**src/rtl/ps2_arrow_tracker.sv**
```systemverilog
`default_nettype none
// ============================================================================
// Module   : ps2_arrow_tracker
// Purpose  : Parses the raw PS/2 byte stream (E0 extended and F0 break
//            prefixes) and tracks the four arrow keys. It produces held
//            state, one-cycle press/release pulses, typematic repeat pulses
//            for the most recently pressed key, and an abort pulse when a
//            prefix sequence stalls.
// Ports    : clk         - single clock
//            rst         - synchronous active-high reset
//            data_i      - PS/2 byte from the receiver
//            valid_i     - one-cycle strobe; data_i is consumed when high
//            held_o      - key-down state {right, left, down, up}
//            press_o     - one-cycle pulse on held 0->1
//            release_o   - one-cycle pulse on held 1->0
//            rpt_o       - one-cycle typematic repeat pulse
//            last_code_o - {8'hE0, code} of the last completed arrow event
//            abort_o     - one-cycle pulse when a prefix sequence times out
// Macro    : PS2_ARROW_TRACKER_TYPEMATIC_EN - builds the repeat logic; when
//            undefined rpt_o is tied to 0.
// Revision : 1.0 - initial release
// ============================================================================
module ps2_arrow_tracker #(
  parameter int DELAY_CYC   = 16,
  parameter int PERIOD_CYC  = 4,
  parameter int TIMEOUT_CYC = 64,
  parameter int CNT_W       = 16
) (
  input  logic        clk,
  input  logic        rst,
  input  logic [7:0]  data_i,
  input  logic        valid_i,
  output logic [3:0]  held_o,
  output logic [3:0]  press_o,
  output logic [3:0]  release_o,
  output logic [3:0]  rpt_o,
  output logic [15:0] last_code_o,
  output logic        abort_o
);

  localparam logic [CNT_W-1:0] DELAY_LD  = CNT_W'(DELAY_CYC);
  localparam logic [CNT_W-1:0] PERIOD_LD = CNT_W'(PERIOD_CYC);
  localparam logic [CNT_W-1:0] TO_LAST   = CNT_W'(TIMEOUT_CYC - 1);

  typedef enum logic [1:0] {
    IDLE    = 2'd0,
    EXT     = 2'd1,
    EXT_BRK = 2'd2,
    BRK     = 2'd3
  } state_t;

  state_t            state_q, state_d;
  logic [CNT_W-1:0]  to_q, to_d;
  logic              abort_q, abort_d;
  logic [3:0]        held_q, held_d;
  logic [3:0]        press_q, press_d;
  logic [3:0]        release_q, release_d;
  logic [15:0]       last_code_q, last_code_d;

  logic              w_is_arrow;
  logic [1:0]        w_key_idx;
  logic [3:0]        w_key_oh;
  logic              w_mk;
  logic              w_brk;
  logic              w_new_press;
  logic              w_new_release;

  // Arrow scancode to key index: 0=up, 1=down, 2=left, 3=right.
  always_comb begin
    w_is_arrow = 1'b1;
    w_key_idx  = 2'd0;
    case (data_i)
      8'h75:   w_key_idx = 2'd0;
      8'h72:   w_key_idx = 2'd1;
      8'h6B:   w_key_idx = 2'd2;
      8'h74:   w_key_idx = 2'd3;
      default: w_is_arrow = 1'b0;
    endcase
  end

  assign w_key_oh = 4'b0001 << w_key_idx;

  // Prefix parser and idle timeout. The timeout counter only advances on
  // idle cycles in a non-IDLE state, so a byte arriving on the cycle the
  // count would expire takes priority over the abort.
  always_comb begin
    state_d = state_q;
    to_d    = to_q;
    abort_d = 1'b0;
    w_mk    = 1'b0;
    w_brk   = 1'b0;
    if (valid_i) begin
      to_d = '0;
      case (state_q)
        IDLE: begin
          if (data_i == 8'hE0)      state_d = EXT;
          else if (data_i == 8'hF0) state_d = BRK;
        end
        EXT: begin
          if (data_i == 8'hF0) begin
            state_d = EXT_BRK;
          end else if (data_i != 8'hE0) begin
            state_d = IDLE;
            w_mk    = w_is_arrow;
          end
        end
        EXT_BRK: begin
          state_d = IDLE;
          w_brk   = w_is_arrow;
        end
        default: state_d = IDLE;  // BRK: discard the non-extended code
      endcase
    end else if (state_q != IDLE) begin
      if (to_q == TO_LAST) begin
        state_d = IDLE;
        abort_d = 1'b1;
        to_d    = '0;
      end else begin
        to_d = to_q + CNT_W'(1);
      end
    end
  end

  assign w_new_press   = w_mk  & ~held_q[w_key_idx];
  assign w_new_release = w_brk &  held_q[w_key_idx];

  // Key state; last_code updates on every completed arrow event, including
  // device re-makes and breaks of keys that were not held.
  always_comb begin
    held_d      = held_q;
    press_d     = '0;
    release_d   = '0;
    last_code_d = last_code_q;
    if (w_mk || w_brk) begin
      last_code_d = {8'hE0, data_i};
    end
    if (w_new_press) begin
      held_d  = held_q | w_key_oh;
      press_d = w_key_oh;
    end
    if (w_new_release) begin
      held_d    = held_q & ~w_key_oh;
      release_d = w_key_oh;
    end
  end

  always_ff @(posedge clk) begin
    if (rst) begin
      state_q     <= IDLE;
      to_q        <= '0;
      abort_q     <= 1'b0;
      held_q      <= '0;
      press_q     <= '0;
      release_q   <= '0;
      last_code_q <= '0;
    end else begin
      state_q     <= state_d;
      to_q        <= to_d;
      abort_q     <= abort_d;
      held_q      <= held_d;
      press_q     <= press_d;
      release_q   <= release_d;
      last_code_q <= last_code_d;
    end
  end

`ifdef PS2_ARROW_TRACKER_TYPEMATIC_EN
  logic             act_vld_q, act_vld_d;
  logic [1:0]       act_idx_q, act_idx_d;
  logic [CNT_W-1:0] rcnt_q, rcnt_d;
  logic [3:0]       rpt_q, rpt_d;

  // Repeat timer for the active key. A new press or the release of the
  // active key overrides a coincident expiry, suppressing that rpt.
  always_comb begin
    act_vld_d = act_vld_q;
    act_idx_d = act_idx_q;
    rcnt_d    = rcnt_q;
    rpt_d     = '0;
    if (act_vld_q) begin
      if (rcnt_q == CNT_W'(1)) begin
        rpt_d  = 4'b0001 << act_idx_q;
        rcnt_d = PERIOD_LD;
      end else begin
        rcnt_d = rcnt_q - CNT_W'(1);
      end
    end
    if (w_new_press) begin
      act_vld_d = 1'b1;
      act_idx_d = w_key_idx;
      rcnt_d    = DELAY_LD;
      rpt_d     = '0;
    end else if (w_new_release && act_vld_q && (act_idx_q == w_key_idx)) begin
      act_vld_d = 1'b0;
      rcnt_d    = '0;
      rpt_d     = '0;
    end
  end

  always_ff @(posedge clk) begin
    if (rst) begin
      act_vld_q <= 1'b0;
      act_idx_q <= 2'd0;
      rcnt_q    <= '0;
      rpt_q     <= '0;
    end else begin
      act_vld_q <= act_vld_d;
      act_idx_q <= act_idx_d;
      rcnt_q    <= rcnt_d;
      rpt_q     <= rpt_d;
    end
  end

  assign rpt_o = rpt_q;
`else
  logic unused_cfg;
  assign unused_cfg = ^{DELAY_LD, PERIOD_LD};
  assign rpt_o      = '0;
`endif

  assign held_o      = held_q;
  assign press_o     = press_q;
  assign release_o   = release_q;
  assign last_code_o = last_code_q;
  assign abort_o     = abort_q;

endmodule
`default_nettype wire

```
**config.mk**
```make
export PLATFORM = asap7
export DESIGN_NAME = ps2_arrow_tracker
export DESIGN_NICKNAME = d
export VERILOG_FILES = /design/src/rtl/ps2_arrow_tracker.sv
export SDC_FILE = /design/constraint.sdc
export NUM_CORES = 1
export LEC_CHECK = 0
export BUFFER_PORTS_ARGS = -buffer_cell BUFx3_ASAP7_75t_R
export CAP_MARGIN = 0
export CORE_MARGIN = 1.2
export CORE_UTILIZATION = 47
export CORNER = WC
export DETAILED_ROUTE_END_ITERATION = 10
export HOLD_SLACK_MARGIN = 6.0
export PLACE_DENSITY_LB_ADDON = 0.25
export SLEW_MARGIN = 20
export SYNTH_ARGS = -nofsm -noshare
export SYNTH_HDL_FRONTEND = slang
export SYNTH_SLANG_ARGS = --single-unit
export TNS_END_PERCENT = 100
```
**constraint.sdc**
```tcl
# times in ps, capacitances in fF
create_clock -name clk -period 620 [get_ports clk]
set_clock_uncertainty 15 [all_clocks]
set_input_delay 0 -clock clk [delete_from_list [all_inputs] [get_ports clk]]
set_output_delay 0 -clock clk [all_outputs]
set_load 3 [all_outputs]
```
-- Word-level counts from Yosys, hierarchy flattened
Index checks and enable logic that the tools add are counted.
- flip-flop bits (word level): 40
- bits of input ports: 11
- output and inout port bits: 33
- word-level logic and storage cells: 65
- add/subtract/negate cells: 1
- magnitude comparators: 1
- eq/ne operators: 12
- shift operators: 1
- muxes and demuxes: 22
- bitwise gates (word level): 9
- reduce and logical (&&, ||, !) cells: 12
- operators with widths (operator ; number):
    8-bit by 7-bit equality test with 1-bit output (second input constant) ; 4
    16-bit by 1-bit adder with 16-bit output (second input constant) ; 1
    16-bit by 6-bit equality test with 1-bit output (second input constant) ; 1
    8-bit equality test (second input constant) ; 2
    16-bit two-way mux ; 1
    2-bit two-way mux ; 7
    1-bit two-way mux ; 9
    4-bit two-way mux ; 2
    4-bit inequality test (second input constant) ; 2
    8-bit inequality test (second input constant) ; 1
    2-bit nonzero test ; 4
    2-bit one-hot mux with 3 select lines ; 1
    2-bit OR reduction ; 3
    4-bit AND ; 1
    1-bit inverter ; 4
    4-bit inverter ; 1
    4-bit OR ; 1
    2-bit one-hot mux with 2 select lines ; 1
    4-bit AND reduction ; 1
    4-bit OR reduction ; 1
    1-bit by 2-bit << shifter with 4-bit output (first input constant) ; 1
    2-bit by 3-bit less-than comparator with 1-bit output (second input constant) ; 1
    3-bit OR reduction ; 1
    1-bit AND ; 2
    5 further kinds ; 5

-- Logic depth before layout (Yosys ltp)
Gate-level depths: netlist of run 1.
- word-level depth: 10
- gate-level depth with buffers: 9
- depth with buffers taken out: 6

-- Worst setup path before layout of run 1
Ideal clock, no wire load.
- path kind: reg-to-reg
- from: reg to_q[2]
- to: reg to_q[11]
- setup time: 28.1 ps
- data arrival time: 421.9 ps
- required time: 576.9 ps
- slack: 154.9 ps
- stages on the path, launching flop included: 7
- period minus slack after synthesis: 465.1 ps
- cell sequence: DFFHQNx1 > OR4x1 > OR2x2 > OR4x1 > OR3x1 > XOR2x2 > AND2x2
- longest elaborated chain between the ends: 2
- elaborated cells between the ends (all ways): 3
- ends and longest elaborated chain (element ; line ; text):
    from (decl) ; 53 ; logic [CNT_W-1:0] to_q, to_d;
    from (signal assigned) ; 158 ; to_q <= to_d;
    16-bit by 1-bit adder with 16-bit output / 16-bit by 6-bit equality test with 1-bit output (equally long branches) ; 119, 114 ;
    16-bit two-way mux * ; 114 ; if (to_q == TO_LAST) begin
Mark *: on every way between the ends. The rest lies on a longest branch, timed or not.
A chain may end at the register's enable or synchronous reset.

-- Worst setup path after layout of run 1
Ends and elaborated chain as after synthesis.

==> results of run 1 <==
==> worst register-to-register path, stage by stage (launching register included) <==
cell and delay, ps:
DFFHQNx1 108, OR4x1 69, OR2x2 52, OR4x1 78, OR3x1 63, XOR2x2 56, AND2x2 28
==> cells in the mapped netlist (all sizes together), types with 5 or more instances <==
cell,count
AND3,17
DFFHQN,40
AND2,13
OAI21,6
OR3,13
OA211,7
NAND2,16
OA21,5
INV,30
OR4,7
AO21,8
AND4,8
NOR2,9
BUF,24
XOR2,6
==> cell families after synthesis <==
kind of cell / Yosys count
XOR/XNOR: 6
AO/OA/AOI/OAI: 36
AND/OR/NAND/NOR: 91
other: 1
buffers and inverters: 54
flip-flops: 40
==> through the flow <==
stage	std cells	instance area (µm²)	worst slack, ps	hold WS (ps)
CTS	334	34.2	132	6.96
floorplan	236	29.3	155	7.68
global placement	302	31.7	143	19.6
detailed placement	302	31.7	139	18.8
finish	336	34.4	132	11.7
global route	336	34.4	120	7.91
==> power breakdown <==
part	total [W]	internal [W]	switching [W]	leakage, nW
Sequential	0.0000598	0.0000597	0.0000000221	100
Combinational	0.00000809	0.00000325	0.00000446	379
Clock	0.0000309	0.0000130	0.0000179	9.90
==> routing by layer <==
metal  vias to the layer above  wire, µm
M7                           -         0
M6                           0         0
M5                           0        22
M4                          27        47
M3                          93       224
M2                        1043       193
M1                         841         -
==> state kept, by name, summed over array words and instances (netlist names) <==
register / flops
to_q: 16
last_code_o: 9
held_o: 4
press_o: 4
release_o: 4
state_q: 2
abort_o: 1
==> how the worst min path moves through the flow <==
stage / slack [ps] / end / cells past startpoint
after detailed placement: 19 / last_code_o[6]$_SDFFE_PP0P_ / 2
after global placement: 20 / last_code_o[13]$_SDFFE_PP0P_ / 2
after CTS: 7 / last_code_o[4]$_SDFFE_PP0P_ / 4
after floorplan: 8 / last_code_o[13]$_SDFFE_PP0P_ / 2
after global routing: 8 / last_code_o[2]$_SDFFE_PP0P_ / 4
final: 12 / to_q[14]$_SDFFE_PP0P_ / 4
==> layout make-up <==
cell class / count / area [µm²]
sequential: 40 / 11.7
tie: 9 / 0.394
fill: 355 / 24.4
multi-input combinational: 133 / 13.8
clock buffer: 7 / 0.642
timing repair buffer: 61 / 4.94
tap: 56 / 1.63
inverter: 30 / 1.31
==> metrics.yaml, run 1 <==
outcome:
  status: "completed"
sta:
  hold_viol: 0
  post-route-period-util_pct: 78.7
  slew_headroom_pct: 47.5
  max_freq_mhz: 2050
  rsz0062_at_grt: "false"
  maxSlewViolCount: 0
  layout_min_cycle_time_ps: 488
  finalSetupTns_ps: 0
  finalSetupViolCount: 0
  worstMarginPinSlew_ps: 168
global_routing:
  top_usage_layer: "M2"
  m2_usage_pct: 13.1
  grt_pass1_vias: 1924
  grt_use_total_pct: 6.15
  m3_usage_pct: 11.2
  grt_overflow: 0
  grt_pass1_wl_um: 817
  grt_max_degree: 19
  grtUsagem4_pct: 3.50
clocking:
  postCtsSetupRepairBufs: 0
  clock_tree.buffer_depth: 2
  tritoncts: "done"
  numClockSinks: 40
  cts-root-buf: "BUFx2"
  hold_buffers: 25
  clock_latency_ps: 80
  cts_buffers: 5
  cts-resized-gates: 0
  clk_pin_slew_worst_paths_ps: 55
  htreeDepth: 2
place:
  io_buffers: 34
  hpwl_um: 346
  gp_congestion: 0.545
cells_and_area:
  final_common_cell: "DFFHQNx1"
  fin_nets: 291
  diodes: 0
  layout-drive-gt1-share_pct: 40.7
  post-route-util_pct: 58.4
  area_delta_synth_final_pct: 18.7
  layout_common_cells: "DFFHQNx1 (40), BUFx3 (34), BUFx2 (33)"
logic_synthesis:
  synth_fa_ha_area_share_pct: 0
  yosys.area.top_type: "DFFHQNx1"
  synthTopCellsByArea: "DFFHQNx1 (40%), AND3x1 (5.1%), NAND2x1 (4.8%), INVx1 (4.5%), OR3x1 (3.9%)"
  syn_inst: 228
  synth.top_cell.area_share_pct: 40.3
  synth-simple-area-share_pct: 29.5
  async_reset_ff_share_pct: 0
  syn_avg_cell_area_um2: 0.127
  synth-seq-cells: 40
  synth_xor_area_share_pct: 3.32
  ys_warn_count: 1
  synth_comb_area_leader: "simple AND/OR/NAND/NOR gates"
  synth_ff_type: "DFFHQNx1"
  ys_seq_area_share_pct: 40.3
  synth_compound_area_share_pct: 14.7
  synth_cell_types: 32
  synth_area_um2: 28.9
floorplanning:
  io_pins: 44
  std_cell_rows: 28
  coreArea_um2: 58.8
  start_util_pct: 49.2
  die-area_um2: 105
  die_h_um: 10.2
  dieWidth_um: 10.2
worst_setup_path:
  r2r_cells: 6
  worstSetupStartpointType: "flop"
  endpoint_kind: "flop"
  worst_r2r_endpoint: "to_q[11]$_SDFFE_PP0P_"
  crit_top_cell: "OR4x1"
  r2r_start: "to_q[2]$_SDFFE_PP0P_"
  max_stage_delay_ps: 108
  cp_cell_sequence: "OR4x1, OR2x2, OR4x1, OR3x1, XOR2x2, AND2x2"
  cp_slowest_cell: "DFFHQNx1"
  critPathKind: "flop to flop"
  cp_max_fo: 6
  startpoint: "to_q[2]$_SDFFE_PP0P_"
  r2r_setup_slack_ps: 132
  path_buf_inv: 0
  critical_path_arrival_ps: 533
  cp_top_family: "simple AND/OR/NAND/NOR gates"
  cp-endpoint: "to_q[11]$_SDFFE_PP0P_"
  required_ps: 665
  path_depth: 6
drt:
  ant_nets: 0
  num_vias: 2004
  vias_per_cell: 5.96
  wl_per_cell_um: 1.45
  drtIter0Drc: 25
  drc: 0
  first_pass_iters: 3
  drt_wl_total_um: 488
worst_hold_path:
  hold_class: "primary input to flop"
  hold_start: "valid_i"
power:
  peakVddDrop_mv: 0.785
  power_w: 0.0000988
  power_density_nw_per_um2: 2880
  power.leakage_nw: 489
flow_run:
  drv_cap: 0
Note: power is estimated with default switching activity, not from simulation.
==> inputs of run 2 (changes only) <==
Settings changed: ABC_AREA set to 1.
Clock period 620 ps to 440 ps, I/O delays scaled along.
==> metrics.yaml, run 2 <==
worst_setup_path:
  cp_slowest_cell: "DFFHQNx1"
  critical_path_arrival_ps: 473  # -61 ps
  cp_max_fo: 4  # -2
  cp_top_family: "simple AND/OR/NAND/NOR gates"
  r2r_cells: 10  # +4
  worstSetupStartpointType: "flop"
  crit_top_cell: "NAND2x1"
  path_buf_inv: 1  # +1
  required_ps: 485  # -181 ps
  endpoint_kind: "flop"
  critPathKind: "flop to flop"
  r2r_setup_slack_ps: 12  # -120 ps
  max_stage_delay_ps: 110  # +2 ps
  cp_cell_sequence: "NAND2x2, AND2x2, NAND2x2, INVx1, NAND2x1, NOR2x2, AND3x1, NAND2x1, NAND2x1, NOR2x1"
  worst_r2r_endpoint: "to_q[12]$_SDFFE_PP0P_"
  r2r_start: "state_q[1]$_SDFFE_PP0P_"
cells_and_area:
  area_delta_synth_final_pct: 22.6
  layout_common_cells: "INVx1 (51), BUFx2 (43), DFFHQNx1 (40)"
  regMostFlops: "to_q"
  final_common_cell: "INVx1"
  largest_reg_flops: 16  # unchanged
  fin_nets: 367  # +26%
  finalNonFillerCells: 417  # +24%
  diodes: 0  # unchanged
  layout-drive-gt1-share_pct: 33.6  # -7.1 points
floorplanning:
  dieWidth_um: 10.8  # +5.1%
  coreArea_um2: 67.4  # +15%
  std_cell_rows: 30  # +7.1%
  io_pins: 44  # unchanged
  die_h_um: 10.8  # +5.1%
  die-area_um2: 116  # +11%
  start_util_pct: 48.9  # -0.29 points
worst_hold_path:
  hold_start: "valid_i"
  hold_class: "primary input to flop"
  worstHoldEndpoint: "to_q[14]$_SDFFE_PP0P_"
  min_path_cells: 6  # +2
drt:
  ant_nets: 0  # unchanged
  vias_per_cell: 5.60  # -6.1%
  drt_wl_total_um: 549  # +13%
  wl_per_cell_um: 1.32  # -9.4%
  drtIter0Drc: 58  # +130%
  drc: 0  # unchanged
  first_pass_iters: 2  # -1
  num_vias: 2335  # +17%
clocking:
  clk_pin_slew_worst_paths_ps: 64  # +9 ps
  cts-root-buf: "BUFx2"
  clock_latency_ps: 82  # +2 ps
  htreeDepth: 2  # unchanged
  clock_tree.buffer_depth: 2  # unchanged
  numClockSinks: 40  # unchanged
  tritoncts: "done"
  cts_buffers: 5  # unchanged
logic_synthesis:
  synth_area_um2: 33.0  # +14%
  synth-seq-cells: 40  # unchanged
  yosys.area.top_type: "DFFHQNx1"
  synth_ff_type: "DFFHQNx1"
  synth_cell_types: 26  # -19%
  ys_warn_count: 1  # unchanged
  synthTopCellsByArea: "DFFHQNx1 (35%), NOR2x1 (9.0%), AOI21x1 (7.4%), NAND2x1 (7.4%), INVx1 (6.8%)"
  ys_seq_area_share_pct: 35.4  # -4.9 points
  synth_most_common_cell: "INVx1"
  syn_inst: 284  # +25%
  async_reset_ff_share_pct: 0  # unchanged
  synth_commonest_cells: "INVx1 (51), DFFHQNx1 (40), NOR2x1 (34)"
  synth.top_cell.area_share_pct: 35.4  # -4.9 points
  syn_avg_cell_area_um2: 0.116  # -8.6%
power:
  power_density_nw_per_um2: 3710  # +29%
  peakVddDrop_mv: 1.10  # +41%
  power_w: 0.000150  # +52%
  power.leakage_nw: 521  # +6.6%
sta:
  slew_headroom_pct: 42.4  # -5.0 points
  worstMarginPinSlew_ps: 184  # +16.1 ps
  layout_min_cycle_time_ps: 428  # -59.9 ps
  finalSetupViolCount: 0  # unchanged
  post-route-period-util_pct: 97.3  # +19 points
  worst_hold_slack_ps: 12.6  # +0.914 ps
  hold_viol: 0  # unchanged
  finalSetupTns_ps: 0  # unchanged
  maxSlewViolCount: 0  # unchanged
  max_freq_mhz: 2340  # +14%
flow_run:
  drv_cap: 0  # unchanged
global_routing:
  grt_overflow: 0  # unchanged
  grt_use_total_pct: 6.01  # -0.15 points
  grt_pass1_wl_um: 896  # +9.7%
  grt_max_degree: 14  # -5
  grt_pass1_vias: 2172  # +13%
place:
  hpwl_um: 409  # +18%
  dpl.cell_count: 375  # +24%
  io_buffers: 34  # unchanged
  gp_congestion: 0.533  # -2.2%
outcome:
  status: "completed"
run 2: area by class of cell:
type | instances | area [µm²]
multi-input cells | 171 | 17.5
repair buffers | 74 | 5.98
flip-flops and latches | 40 | 11.7
clock inverters | 3 | 0.219
clock buffers | 5 | 0.365
tie cells | 9 | 0.394
inverters | 55 | 2.49
well taps | 60 | 1.75
fillers | 375 | 27.0
run 2: repair_timing:
item / in CTS / in global routing
setup endpoints to repair: 0 / 5
hold buffers: 29 / 0
setup buffers: 0 / 5
gates resized for setup: 0 / 2
endpoints found under the hold margin: 23 / 0
run 2: logic make-up (layout without fill, tap and decap cells):
family                 count (synthesis)  in the layout  share of synthesized area (%)
other                                  1              9                          0.133
and+or+nand+nor                      121            121                           35.9
buffers and inverters                 72            137                           11.6
DFF                                   40             40                           35.4
AOI/OAI and AO/OA                     50             50                           16.9
run 2: worst max-delay path by stage:
stage	startpoint	to	slack, ps	cells past startpoint
global route	state_q[0]$_SDFFE_PP0P_	to_q[12]$_SDFFE_PP0P_	-0.4	10
global placement	state_q[0]$_SDFFE_PP0P_	to_q[12]$_SDFFE_PP0P_	21	10
finish	state_q[1]$_SDFFE_PP0P_	to_q[12]$_SDFFE_PP0P_	12	10
detailed placement	state_q[0]$_SDFFE_PP0P_	to_q[12]$_SDFFE_PP0P_	13	10
CTS	state_q[0]$_SDFFE_PP0P_	to_q[12]$_SDFFE_PP0P_	2	10
floorplan	state_q[0]$_SDFFE_PP0P_	to_q[12]$_SDFFE_PP0P_	19	10
run 2: worst min-delay path, delay by kind of cell:
family	cells	cell delay, ps
AOI/OAI and AO/OA	2	29
buffers and inverters	3	75
and+or+nand+nor	1	35
run 2: power breakdown:
group	switching, W	internal [W]	leakage [nW]
clock	0.0000294	0.0000116	7.90
sequential	0.000000699	0.0000852	101
combinational	0.0000133	0.00000925	413
total	0.0000434	0.000106	521
run 2: per-stage QoR:
stage               utilization [%]  instance area [µm²]  setup WS [ps]
floorplan                         -                 33.3           19.1
finish                         60.0                 40.4           12.0
global placement               55.1                 37.1           20.8
CTS                            59.1                 39.8           2.02
global route                   60.0                 40.4         -0.376
detailed placement             55.1                 37.1           13.4
run 2: routing by layer:
| layer | vias up | global-route usage [%] | wire [µm] |
|---|---|---|---|
| M7 | - | 0 | 0 |
| M2 | 1203 | 13.1 | 215 |
| M1 | 1001 | - | - |
| M3 | 110 | 11.9 | 263 |
| M4 | 21 | 2.42 | 54 |
| M5 | 0 | 1.81 | 15 |
| M6 | 0 | 0 | 0 |
